[config.mk]
export PLATFORM = ihp-sg13g2
export DESIGN_NAME = hazard_sched_ctrl
export DESIGN_NICKNAME = d
export VERILOG_FILES = /design/src/rtl/hazard_ctrl_pkg.sv /design/src/rtl/hazard_scoreboard.sv /design/src/rtl/hazard_sched_ctrl.sv
export SDC_FILE = /design/constraint.sdc
export NUM_CORES = 1
export LEC_CHECK = 0
export BUFFER_PORTS_ARGS = -buffer_cell sg13g2_buf_2
export CELL_PAD_IN_SITES_DETAIL_PLACEMENT = 0
export CELL_PAD_IN_SITES_GLOBAL_PLACEMENT = 2
export CORE_ASPECT_RATIO = 2
export CORE_MARGIN = 25
export CORE_UTILIZATION = 30
export CTS_CLUSTER_DIAMETER = 200
export CTS_CLUSTER_SIZE = 8
export DETAILED_ROUTE_END_ITERATION = 16
export HOLD_SLACK_MARGIN = 0.12
export PLACE_DENSITY = 0.7
export SLEW_MARGIN = 20
export SYNTH_ARGS = -nofsm -noshare
export SYNTH_HDL_FRONTEND = slang
export SYNTH_HIERARCHICAL = 1
export SYNTH_SLANG_ARGS = --single-unit
export TNS_END_PERCENT = 100
[constraint.sdc]
create_clock -name clk -period 2.45 [get_ports clk]
set_clock_uncertainty 0.15 [all_clocks]
set_input_delay 0.3675 -clock clk [delete_from_list [all_inputs] [get_ports clk]]
set_output_delay 0.3675 -clock clk [all_outputs]
set_load 0.02 [all_outputs]
[src/rtl/hazard_ctrl_pkg.sv]
// Shared opcodes, FSM states and producer latencies for the hazard scheduler.
// Build option: HAZARD_FWD_EN selects the forwarding latencies.
package hazard_ctrl_pkg;

  localparam int NUM_REGS = 16;
  localparam int REG_AW   = 4;

  localparam logic [1:0] LOAD_LAT     = 2'd1;
  localparam logic [1:0] NOFWD_LAT    = 2'd2;
  localparam logic [1:0] DRAIN_CYCLES = 2'd3;

  localparam logic [3:0] OP_LW  = 4'b1000;
  localparam logic [3:0] OP_SW  = 4'b1001;
  localparam logic [3:0] OP_LHB = 4'b1010;
  localparam logic [3:0] OP_LLB = 4'b1011;
  localparam logic [3:0] OP_B   = 4'b1100;
  localparam logic [3:0] OP_JAL = 4'b1101;
  localparam logic [3:0] OP_JR  = 4'b1110;
  localparam logic [3:0] OP_HLT = 4'b1111;

  typedef enum logic [1:0] {
    ST_RUN    = 2'd0,
    ST_DRAIN  = 2'd1,
    ST_HALTED = 2'd2
  } sched_state_e;

  typedef enum logic {
    LAT_ALU  = 1'b0,
    LAT_LOAD = 1'b1
  } lat_class_e;

  function automatic lat_class_e lat_class_of(input logic [3:0] op);
    return (op == OP_LW) ? LAT_LOAD : LAT_ALU;
  endfunction

  // Bubbles a consumer must wait behind a producer of the given class.
  function automatic logic [1:0] lat_cycles(input lat_class_e cls);
`ifdef HAZARD_FWD_EN
    return (cls == LAT_LOAD) ? LOAD_LAT : 2'd0;
`else
    return (cls == LAT_LOAD) ? NOFWD_LAT : NOFWD_LAT;
`endif
  endfunction

endpackage

[src/rtl/hazard_scoreboard.sv]
// Per-register in-flight write counters with two busy lookups for the ID read ports.
module hazard_scoreboard
  import hazard_ctrl_pkg::*;
(
  input  logic              clk,
  input  logic              rst,
  input  logic              alloc,
  input  logic [REG_AW-1:0] alloc_addr,
  input  logic [1:0]        alloc_lat,
  input  logic [REG_AW-1:0] rs_addr,
  input  logic              rs_re,
  input  logic [REG_AW-1:0] rt_addr,
  input  logic              rt_re,
  output logic              rs_busy,
  output logic              rt_busy,
  output logic              idle
);

  logic [1:0] cnt [NUM_REGS];

  // Allocation overwrites (WAW); every other counter keeps draining, bubbles included.
  always_ff @(posedge clk) begin
    if (rst) begin
      for (int i = 0; i < NUM_REGS; i++) cnt[i] <= 2'd0;
    end else begin
      for (int i = 0; i < NUM_REGS; i++) begin
        if (alloc && (i != 0) && (alloc_addr == REG_AW'(i)))
          cnt[i] <= alloc_lat;
        else if (cnt[i] != 2'd0)
          cnt[i] <= cnt[i] - 2'd1;
      end
    end
  end

  always_comb begin
    idle = 1'b1;
    for (int i = 0; i < NUM_REGS; i++)
      if (cnt[i] != 2'd0) idle = 1'b0;
  end

  assign rs_busy = rs_re && (rs_addr != '0) && (cnt[rs_addr] != 2'd0);
  assign rt_busy = rt_re && (rt_addr != '0) && (cnt[rt_addr] != 2'd0);

endmodule

[src/rtl/hazard_sched_ctrl.sv]
// Pipeline hazard scheduler: RAW stalls, redirect flushes and HLT drain sequencing.
// Build option: HAZARD_FWD_EN (EX/MEM forwarding latencies, see hazard_ctrl_pkg).
//
// state     | meaning
// ST_RUN    | normal issue; stall on RAW hazard, flush on redirect
// ST_DRAIN  | HLT issued; hold front end until EX/MEM/WB are empty
// ST_HALTED | core drained; front end held until reset
module hazard_sched_ctrl
  import hazard_ctrl_pkg::*;
(
  input  logic       clk,
  input  logic       rst,
  input  logic       id_valid,
  input  logic [3:0] id_op,
  input  logic [3:0] id_rs_addr,
  input  logic       id_rs_re,
  input  logic [3:0] id_rt_addr,
  input  logic       id_rt_re,
  input  logic [3:0] id_rd_addr,
  input  logic       ex_redirect,
  output logic       stall_if_id,
  output logic       bubble_id_ex,
  output logic       flush_if_id,
  output logic       halted
);

  sched_state_e state;
  logic [1:0]   drain_cnt;
  logic         rs_busy, rt_busy, sb_idle;
  logic         hazard, alloc;

  assign hazard = id_valid && (rs_busy || rt_busy);

  hazard_scoreboard u_sb (
    .clk        (clk),
    .rst        (rst),
    .alloc      (alloc),
    .alloc_addr (id_rd_addr),
    .alloc_lat  (lat_cycles(lat_class_of(id_op))),
    .rs_addr    (id_rs_addr),
    .rs_re      (id_rs_re),
    .rt_addr    (id_rt_addr),
    .rt_re      (id_rt_re),
    .rs_busy    (rs_busy),
    .rt_busy    (rt_busy),
    .idle       (sb_idle)
  );

  // Outputs decode state and ID inputs directly so a stall lands in the hazard cycle.
  // HALTED also bubbles ID/EX so the held IF/ID instruction never issues.
  always_comb begin
    stall_if_id  = 1'b0;
    bubble_id_ex = 1'b0;
    flush_if_id  = 1'b0;
    halted       = 1'b0;
    alloc        = 1'b0;
    case (state)
      ST_RUN: begin
        if (ex_redirect) begin
          flush_if_id  = 1'b1;
          bubble_id_ex = 1'b1;
        end else if (hazard) begin
          stall_if_id  = 1'b1;
          bubble_id_ex = 1'b1;
        end else begin
          alloc = id_valid && (id_rd_addr != 4'd0);
        end
      end
      ST_DRAIN: begin
        if (ex_redirect) begin
          flush_if_id  = 1'b1;
          bubble_id_ex = 1'b1;
        end else begin
          stall_if_id  = 1'b1;
          bubble_id_ex = 1'b1;
        end
      end
      ST_HALTED: begin
        halted       = 1'b1;
        stall_if_id  = 1'b1;
        bubble_id_ex = 1'b1;
      end
      default: ;
    endcase
  end

  always_ff @(posedge clk) begin
    if (rst) begin
      state     <= ST_RUN;
      drain_cnt <= 2'd0;
    end else begin
      case (state)
        ST_RUN: begin
          if (id_valid && (id_op == OP_HLT) && !hazard && !ex_redirect) begin
            state     <= ST_DRAIN;
            drain_cnt <= DRAIN_CYCLES;
          end
        end
        ST_DRAIN: begin
          if (ex_redirect) begin
            state     <= ST_RUN;
            drain_cnt <= 2'd0;
          end else begin
            if (drain_cnt != 2'd0) drain_cnt <= drain_cnt - 2'd1;
            // Last drain cycle: leave only once no write is still in flight.
            if ((drain_cnt <= 2'd1) && sb_idle) state <= ST_HALTED;
          end
        end
        ST_HALTED: ;
        default: state <= ST_RUN;
      endcase
    end
  end

endmodule

Word-level counts from Yosys, hierarchy flattened

Memory sizes are Yosys's and may differ from the RTL's.
Cells that the tools add are included.

RAM bits: 32
Register bits after elaboration: 4
Memories: 1
Bits of input ports: 22

Memories:

| name     | words | width | rd ports | clocked after Yosys merged registers in | write ports | RTL line                | text |
|---|---|---|---|---|---|---|---|
| u_sb.cnt | 16    | 2     | 18       | 0                                       | 16          | hazard_scoreboard.sv:19 | `logic [1:0] cnt [NUM_REGS];` |

$lt $le $gt $ge: 1
Mux-type cells: 177
Equality and inequality tests: 21
Reduce and logical (&&, ||, !) cells: 56
Bitwise logic cells: 32
$add $sub $neg: 17

Operators by type and width:

| cell                                                                   | count |
|---|---|
| 1-bit two-way mux                                                      | 136 |
| 2-bit two-way mux                                                      | 37 |
| 2-bit nonzero test                                                     | 20 |
| 4-bit equality test (second input constant)                            | 9 |
| 2-bit by 1-bit subtractor with 2-bit output (second input constant)    | 17 |
| 1-bit OR                                                               | 31 |
| 1-bit logical AND                                                      | 25 |
| 4-bit by 3-bit equality test with 1-bit output (second input constant) | 4 |
| 4-bit nonzero test                                                     | 3 |
| 4-bit by 2-bit equality test with 1-bit output (second input constant) | 2 |
| 3-bit != test (second input constant)                                  | 2 |
| 2-bit case mux with 3 select lines                                     | 1 |
| 3-bit AND reduction                                                    | 2 |
| 4-bit by 1-bit equality test with 1-bit output (second input constant) | 1 |
| 2-bit case mux with 2 select lines                                     | 1 |
| 2-bit OR reduction                                                     | 2 |
| 1-bit case mux with 3 select lines                                     | 1 |
| 2-bit by 1-bit equality test with 1-bit output (second input constant) | 1 |
| 2-bit equality test (second input constant)                            | 1 |
| 2-bit by 1-bit <= comparator with 1-bit output (second input constant) | 1 |
| 1-bit zero test                                                        | 2 |
| 2-bit zero test                                                        | 1 |
| 2-bit != test (second input constant)                                  | 1 |
| 1-bit case mux with 2 select lines                                     | 1 |
| other kinds (2)                                                        | 2 |

Longest topological paths before layout

Gate-level depths: netlist of the first run.
An unclocked memory read counts as a cell.

Depth after elaboration: 22
Depth in mapped cells: 13
Mapped depth without buffers: 12

Modules after synthesis

Netlist of the first run, hierarchy kept.

Modules (own cells, without submodules):

| module            | cells each | seq. area each (µm²) | times used | area each (µm²) |
|---|---|---|---|---|
| hazard_scoreboard | 238        | 1567.6               | 1          | 3590.7 |
| hazard_sched_ctrl | 42         | 196.0                | 1          | 526.1 |

Worst setup path after synthesis of the first run

No wires, ideal clock.

Path type: input to register
Start: input id_rs_addr[2]
End: memory u_sb.cnt[6][1]
Slack: 0.465 ns
Arrival: 1.710 ns
Setup time: 0.126 ns
Path buffers: 1
Data required time: 2.174 ns
Stages: 12
Path through: buf_4 -> nor3_1 -> a21oi_1 -> mux2_1 -> a221oi_1 -> a21oi_1 -> or4_1 -> nor2_1 -> nand3b_1 -> nor2_1 -> nand3b_1 -> a21oi_1

RTL lines:

| item            | RTL line                | text |
|---|---|---|
| start, declared | hazard_sched_ctrl.sv:15 | `input logic [3:0] id_rs_addr,` |
| end, declared   | hazard_scoreboard.sv:19 |  |

==> results.txt, run 1 <==
The compound-cell area share of the yosys netlist came out at 14.5%. The worst register-to-register path has a setup slack of 0.24 ns. The number of endpoints failing setup at the final stage is 0. The total overflow left after global routing is 0. The clock latency at the later pin of the worst-skew pair is 0.17 ns.

The number of detailed-routing iterations run before antenna repair is 4. The overall global routing resource usage came out at 4.52%. The quantity of hold-fixing buffers added after cts came out at 0.

The number of buffers inserted during clock tree synthesis is 9. The placeable core region came out at 0.0133 mm2. The critical path start-end classification is flip-flop to flip-flop.

Of the total synthesized cell area, the portion taken by XOR and XNOR cells is 0%. The DRC marker count from the first detailed-route iteration came out at 100. The required time at the endpoint of the critical path came out at 2.35 ns.

The final weighted congestion in routability-driven placement came out at 0.500. The total chip power is 1320 uW. The height of the die came out at ~220 um. The number of hold violations in the final report is 0. After synthesis, the largest family of logic cells by area is simple AND/OR/NAND/NOR gates. The worst hold-check path type is flip-flop to flip-flop.

The CTS clock-pin slew for the worst setup and hold paths came out at 0.03 ns. The number of max-fanout violations in the final report came out at 0. The worst path setup slack after routing came out at 0.236 ns. The maximum number of pins on one net before global-route repair is 11. The routed wire length is 8900 um. The number of antenna violations at the first check in global routing is 0. The quantity of I/O buffers inserted on ports came out at 25. The worst-case clock buffer depth came out at 2. STA classifies the critical path endpoint as a flip-flop. In the synthesized netlist the dominant register cell turns out to be sg13g2_dfrbpq_1.

The total count of max-transition violations in the final report is 0. The setup fix buffers added after clock tree synthesis came out at 0. After detailed routing, the number of remaining DRC violations is 0. Setup repair after global routing left no endpoint under its margin.

The die covers 0.0286 mm2. The normalized max-slew margin came out at 88.1%. After legalization and detailed placement, the total HPWL measured between 7000 and 8000 um.

The simple-gate share of the synthesized area is 32.1%. The number of nets at the end of the flow is around 380. The detail-routed via count per cell came out at 5.72.

The average cell area after synthesis came out at 14.7 um2. The area share of the largest cell type after synthesis came out at 42.8%. The finished layout cell area came out at around 0.0048 mm2. Yosys attributes the largest share of cell area to sg13g2_dfrbpq_1, sg13g2_a21oi_1, sg13g2_nor2_1. The post-synthesis register bit count came out at 36. The total of cells resized after clock tree synthesis is 0. The maximum frequency from static timing analysis came out at 452 MHz. After synthesis, the share of cell area in mux cells is under 10%. The number of distinct library cells after synthesis is 31. The number of well-tap cells placed came out at 0. In this run the worst setup path begins at u_sb/cnt[12][1].

STA classifies the critical path startpoint as a flip-flop. The wire length of the first global-routing pass is 13700 um. Summing all placed instances gives a cell area of 0.00460 mm2. Row generation in the floorplan step produced 43 rows. The clock root buffer master is sg13g2_buf_8. The source of the worst register-to-register timing path is u_sb/cnt[12][1]. The signal arrival time at the worst endpoint came out at 2.11 ns. The horizontal die dimension is 133 um.

Across the VDD grid, the largest voltage drop is 1.99 mV. The clock sink total is 36. Compared with the post-synthesis result, the final layout area differs by 17.5%. After layout, the worst path uses about nine tenths of the clock period. The level count of the clock H-tree came out at 3.

Summed over all failing endpoints, the final setup total negative slack is 0 ns. The number of ports placed on the die boundary came out at 26. The starting density of the core is 30.9%. The sequential cell area fraction in the yosys report is 42.8%. The fraction of layout instances using a drive strength above 1 is between 10% and 20%.

During synthesis, Yosys emitted a total of 4 warnings. The synthesized cell area is 0.00412 mm2. The total number of vias is 2071. TritonCTS built the clock tree. The via count of the first global-routing pass came to 2075. Dividing the detail-routed wire length by the instance count gives 24.6 um. The setup slack after placement is 0.0766 ns. The tool flagged a number of max-cap violations equal to 0. In this run the power density over the cells is between 200 and 300 mW/mm2. Of all nets on the critical path, the largest fanout is 4. The analysis attributes to cell leakage a power of around 0.54 uW. The flow ran to the end, and the final reports show no timing, DRC or antenna violations. The post-route minimum period is 2.21 ns.

In this run the most critical hold path is launched from u_sb/cnt[0][0]. The actual slew at the worst max-slew pin is 0.299 ns. The count of antenna-violating nets left after detailed routing is 0.

The final antenna diode count came out at 0. The instance count of the mapped netlist came out at between 200 and 300. The synthesized design spends more area on one cell type than any other, namely sg13g2_dfrbpq_1.
final cells by class:
cell class	instances	area (um2)
clock buffer	9	212
clock inverter	4	21.8
fill	898	8510
inverter	23	125
multi-input combinational	210	2090
sequential	36	1760
tie	48	348
timing repair buffer	32	278
cell usage after synthesis (all sizes together), types with 5 or more instances:
| master | number |
|---|---|
| nand2 | 23 |
| a221oi | 5 |
| nand2b | 6 |
| o21ai | 14 |
| nor3 | 19 |
| dfrbpq | 36 |
| nand3b | 17 |
| buf | 8 |
| inv | 23 |
| a21oi | 40 |
| nor4 | 7 |
| nor2 | 43 |
| nor2b | 10 |
| nand4 | 5 |
worst paths after layout:
kind,to,cells past startpoint
worst max-delay path,u_sb/cnt[7][0],11
worst min-delay path,u_sb/cnt[0][0],1
worst max register to register,u_sb/cnt[7][0],11
worst min register to register,u_sb/cnt[0][0],1
routing by layer:
metal	GRT usage, %	part of all wire, %	routed length [um]	up-vias
Metal5	0	0	0	-
Metal4	0	4.1	365	0
Metal3	6.03	37	3310	30
Metal2	12.9	59	5220	926
Metal1	-	-	-	1115
registers in the layout, summed over array words and instances, names as in the netlist:
signal and flops:
drain_cnt 2, state 2, u_sb/cnt 32
worst max-delay path: stages, from the launching register on:
cell and delay, ns:
sg13g2_dfrbpq_1 0.18, sg13g2_nor2_1 0.20, sg13g2_mux4_1 0.25, sg13g2_mux2_1 0.11, sg13g2_a221oi_1 0.14, sg13g2_or4_1 0.26, sg13g2_nor2_1 0.15, sg13g2_nand3_1 0.25
sg13g2_nor2_1 0.20, sg13g2_nor3_1 0.07, sg13g2_a21oi_1 0.07, sg13g2_nor2_1 0.04
placed cells by master (no fill, tap or decap):
cell             instances
sg13g2_and2_1            4
sg13g2_tielo             6
sg13g2_nand3b_1         17
sg13g2_mux4_1            3
sg13g2_nand3_1           4
sg13g2_nor2b_1          10
sg13g2_buf_8             9
sg13g2_nand4_1           5
sg13g2_or2_1             2
sg13g2_nor3_1           16
sg13g2_nand2b_1          6
sg13g2_nor4_2            3
sg13g2_o21ai_1          14
sg13g2_buf_2            25
sg13g2_a21oi_1          40
sg13g2_buf_1             7
sg13g2_a21o_1            1
sg13g2_nor3_2            3
sg13g2_nand2_1          23
sg13g2_nor2_2            1
sg13g2_dfrbpq_1         36
sg13g2_inv_1            27
sg13g2_mux2_1            3
sg13g2_nor2_1           42
sg13g2_tiehi            42
sg13g2_a22oi_1           2
sg13g2_a221oi_1          5
sg13g2_or4_1             1
sg13g2_and4_1            1
sg13g2_nor4_1            4
report_power, final:
part	internal, uW	total, uW	switching [uW]
registers	799	800	1.20
logic	29.9	81.2	51.3
clock network	274	439	164
kinds of logic after synthesis:
kind of cell,count (synthesis)
other,3
multiplexers,6
AO/OA/AOI/OAI,62
flip-flops,36
buffers and inverters,31
AND/OR/NAND/NOR,142
metrics by stage:
step / util [%] / std cells / hold slack (ns)
2_1_floorplan: - / 325 / 0.102
5_1_grt: 36.2 / 362 / 0.183
4_1_cts: 36.2 / 362 / 0.167
3_3_place_gp: 34.5 / 349 / 0.156
3_5_place_dp: 34.5 / 349 / 0.160
6_report: 36.2 / 362 / 0.172
(Power assumes the default switching activity.)
==> run 2: changes to the inputs <==
--- a/config.mk
+++ b/config.mk
@@ -15,10 +15,9 @@
 export CTS_CLUSTER_SIZE = 8
 export DETAILED_ROUTE_END_ITERATION = 16
 export HOLD_SLACK_MARGIN = 0.12
-export PLACE_DENSITY = 0.7
+export PLACE_DENSITY = 0.69
 export SLEW_MARGIN = 20
 export SYNTH_ARGS = -nofsm -noshare
 export SYNTH_HDL_FRONTEND = slang
-export SYNTH_HIERARCHICAL = 1
 export SYNTH_SLANG_ARGS = --single-unit
 export TNS_END_PERCENT = 100
==> results.txt, run 2 <==
The signal arrival time at the worst endpoint came out at 1.64 ns (was 2.11 ns). The total of max-cap violations is 0 (unchanged). The total chip power is 1350 uW (was 1320 uW). The synthesized cell area is 0.00423 mm2 (was 0.00412 mm2).

Most area-consuming cells after synthesis: sg13g2_dfrbpq_1, sg13g2_nand2_1, sg13g2_o21ai_1 (was sg13g2_dfrbpq_1, sg13g2_a21oi_1, sg13g2_nor2_1). The total power divided by cell area is 278 mW/mm2 (was 273 mW/mm2). The instance count of the mapped netlist is 284 (was 280). The share of the cycle needed by the critical path after routing came to 88.1% (was 90.4%).

The utilization after layout is 34.9% (was 36.2%). The final weighted congestion in routability-driven placement came out at 0.508 (was 0.500). The post-synthesis register bit count came out at 36 (unchanged). The number of endpoints failing setup at the final stage is 0 (unchanged). The total count of max-transition violations in the final report is 0 (unchanged). The worst slack on hold paths is 0.134 ns (was 0.172 ns). The start point of the worst min-delay path is u_sb.cnt[0][0] (was u_sb/cnt[0][0]). The number of hold violations in the final report is 0 (unchanged). The type of element capturing the critical path is a primary output (was flip-flop).

The area overhead of the layout relative to synthesis is 14.6% (was 17.5%). The starting density of the core came out at 30.5% (was 30.9%). The worst-case clock buffer depth was 2 (unchanged).

The number of ports placed on the die boundary is 26 (unchanged). The number of buffers inserted during clock tree synthesis came out at 9 (unchanged). The DRC marker count from the first detailed-route iteration is 123 (was 100). The worst setup path startpoint was id_rs_addr[0] (was u_sb/cnt[12][1]). The actual slew at the worst max-slew pin came out at 0.410 ns (was 0.299 ns). The count of antenna-violating nets left after detailed routing is 0 (unchanged). The post-route minimum period came out at 2.16 ns (was 2.21 ns).

The detail-routed via count per cell came out at 5.98 (was 5.72). The full die area came to 0.0292 mm2 (was 0.0286 mm2). The routed wire length is 10100 um (was 8900 um). The wire length of the first global-routing pass was 15300 um (was 13700 um).

The total of cells resized after clock tree synthesis was 0 (unchanged). List of most frequent post-synthesis cells: sg13g2_dfrbpq_1, sg13g2_nand2_1, sg13g2_o21ai_1, sg13g2_nand2b_1, sg13g2_nor2b_1 (was sg13g2_nor2_1, sg13g2_a21oi_1, sg13g2_dfrbpq_1, sg13g2_inv_1, sg13g2_nand2_1). The height of the die is 218 um (was 216 um). The type of element launching the critical path is an input pin (was flip-flop). The clock latency at the later pin of the worst-skew pair came to 0.17 ns (about the same).

The average cell area after synthesis came out at 14.9 um2 (was 14.7 um2). The clock tree from TritonCTS was built (unchanged). The maximum number of pins on one net before global-route repair came out at 9 (was 11). The total of fill cells in the finished design is 962 (was 898). The number of max-fanout violations in the final report came to 0 (unchanged). The most instantiated flip-flop cell in the synthesis netlist is sg13g2_dfrbpq_1 (unchanged). The placement-stage cell area is 0.00460 mm2 (about the same). The finished layout cell area was 0.00485 mm2 (was 0.00484 mm2). Critical-path cell list: buf_2 > buf_1 > nor2b_1 > a221oi_1 > or3_1 > a221oi_1 > o21ai_1 > a22oi_1 > buf_2 (was nor2_1 > mux4_1 > mux2_1 > a221oi_1 > or4_1 > nor2_1 > nand3_1 > nor2_1 > nor3_1 > a21oi_1 > nor2_1). The total number of placement rows came to 44 (was 43).

The critical path start-end classification was input pin to primary output (was flip-flop to flip-flop). The normalized max-slew margin came out at 83.6% (was 88.1%). The number of design rule violations left after detail routing came out at 0 (unchanged).

Outcome: completed (unchanged). The final antenna diode count came out at 0 (unchanged). The quantity of I/O buffers inserted on ports is 25 (unchanged). The quantity of hold-fixing buffers added after cts is 1 (was 0).

The setup fix buffers added after clock tree synthesis is 0 (unchanged). The maximum frequency from static timing analysis is 464 MHz (was 452 MHz). The total number of vias came out at 2153 (was 2071). The level count of the clock H-tree came out at 3 (unchanged). The area share of the largest cell type after synthesis was 41.7% (was 42.8%). The number of antenna violations at the first check in global routing came out at 0 (unchanged). The number of well-tap cells placed is 0 (unchanged). The cell at the slowest stage of the critical path is sg13g2_a221oi_1 (was sg13g2_or4_1).

The horizontal die dimension is 134 um (was 133 um). The placeable core region came to 0.0139 mm2 (was 0.0133 mm2). The flip-flop count of the largest register after layout is 32 (unchanged). The residual overflow from global routing came out at 0 (unchanged). The top fanout value on the critical path came out at 7 (was 4).

The average wire length per cell after detail routing was 28.2 um (was 24.6 um). The worst hold-check path type is flip-flop to flip-flop (unchanged). The clock root buffer master is sg13g2_buf_8 (unchanged). The number of distinct library cells after synthesis is 31 (unchanged). Commonest cells after routing, fill and taps aside: sg13g2_dfrbpq_1, sg13g2_tiehi, sg13g2_nand2_1 (was sg13g2_nor2_1, sg13g2_tiehi, sg13g2_a21oi_1).

The leakage power of the design was 0.573 uW (was 0.541 uW). Unrepaired setup endpoints after global routing: false (unchanged). The fraction of layout instances using a drive strength above 1 is 13.3% (was 11.3%).

The cell type contributing the most total cell area after synthesis is sg13g2_dfrbpq_1 (unchanged). The CTS clock-pin slew for the worst setup and hold paths is 0.03 ns (about the same). Registers with the most flip-flops: u_sb.cnt (32), drain_cnt (2), state (2) (was u_sb/cnt (32), drain_cnt (2), state (2)). The maximum resistive drop on vdd came to 2.29 mV (was 1.99 mV). The required time at the endpoint of the critical path came out at 1.93 ns (was 2.35 ns).

The source of the worst register-to-register timing path is u_sb.cnt[2][0] (was u_sb/cnt[12][1]). The most instantiated library cell after synthesis is sg13g2_dfrbpq_1 (was sg13g2_nor2_1). The number of nets at the end of the flow was 380 (was 382). The register with the highest flop count is u_sb.cnt (was u_sb/cnt). The via count of the first global-routing pass came to 2192 (was 2075).

The largest stage delay on the critical path was 0.30 ns (was 0.26 ns). The detailed placer's ending HPWL is 8420 um (was 7270 um). The sequential cell area fraction in the yosys report is 41.7% (was 42.8%). The clock sink total came out at 36 (unchanged). The number of detailed-routing iterations run before antenna repair was 4 (unchanged). The Yosys warning count came out at 1 (was 4). The overall global routing resource usage was 4.99% (was 4.52%). The accumulated negative setup slack is 0 ns (unchanged).
## run 2: kinds of logic (layout without fill, tap and decap cells)
| group | Yosys count | count (layout) | share of synthesized area, % |
|---|---|---|---|
| and+or+nand+nor | 167 | 167 | 35.5 |
| DFF | 36 | 36 | 41.7 |
| muxes | 5 | 5 | 2.19 |
| buffers and inverters | 17 | 58 | 5.92 |
| AOI/OAI and AO/OA | 58 | 58 | 14.5 |
| other | 1 | 36 | 0.172 |
## run 2: worst paths after layout
path / cells after the start / slack, ns / endpoint
worst max register to register: 9 / 0.53 / u_sb.cnt[14][0]
worst min-delay path: 1 / 0.13 / u_sb.cnt[0][1]
worst max-delay path: 9 / 0.29 / bubble_id_ex
worst min register to register: 1 / 0.13 / u_sb.cnt[0][1]
## run 2: critical path, delay by kind of cell
kind / cells / cell delay (ns)
AND/OR/NAND/NOR: 2 / 0.29
AO/OA/AOI/OAI: 4 / 0.64
buffers and inverters: 3 / 0.35
## run 2: per-layer routing
layer   up-vias  track usage, %  routed length [um]
Metal5        -               0                   0
Metal2      957            14.4                5730
Metal4        0           0.421                 891
Metal1     1134               -                   -
Metal3       62            6.08                3510
## run 2: report_power, final
part	total (uW)	internal, uW	switching [uW]
sequential	800	799	1.12
clock	444	274	170
combinational	104	36.1	68.1
total	1350	1110	239
## run 2: area by class of cell
class                   instances  area, um2  share of cell area [%]
multi-input cells             230       2210                    45.6
flip-flops and latches         36       1760                    36.4
repair buffers                 43        368                    7.60
tie cells                      36        261                    5.39
clock buffers                   9        212                    4.38
clock inverters                 4       21.8                   0.449
inverters                       2       10.9                   0.225
## run 2: through the flow
stage,setup slack [ns],std cells
after floorplan,0.532,319
after detailed placement,0.243,346
after CTS,0.295,360
final,0.293,360
after global routing,0.132,360
after global placement,0.271,346
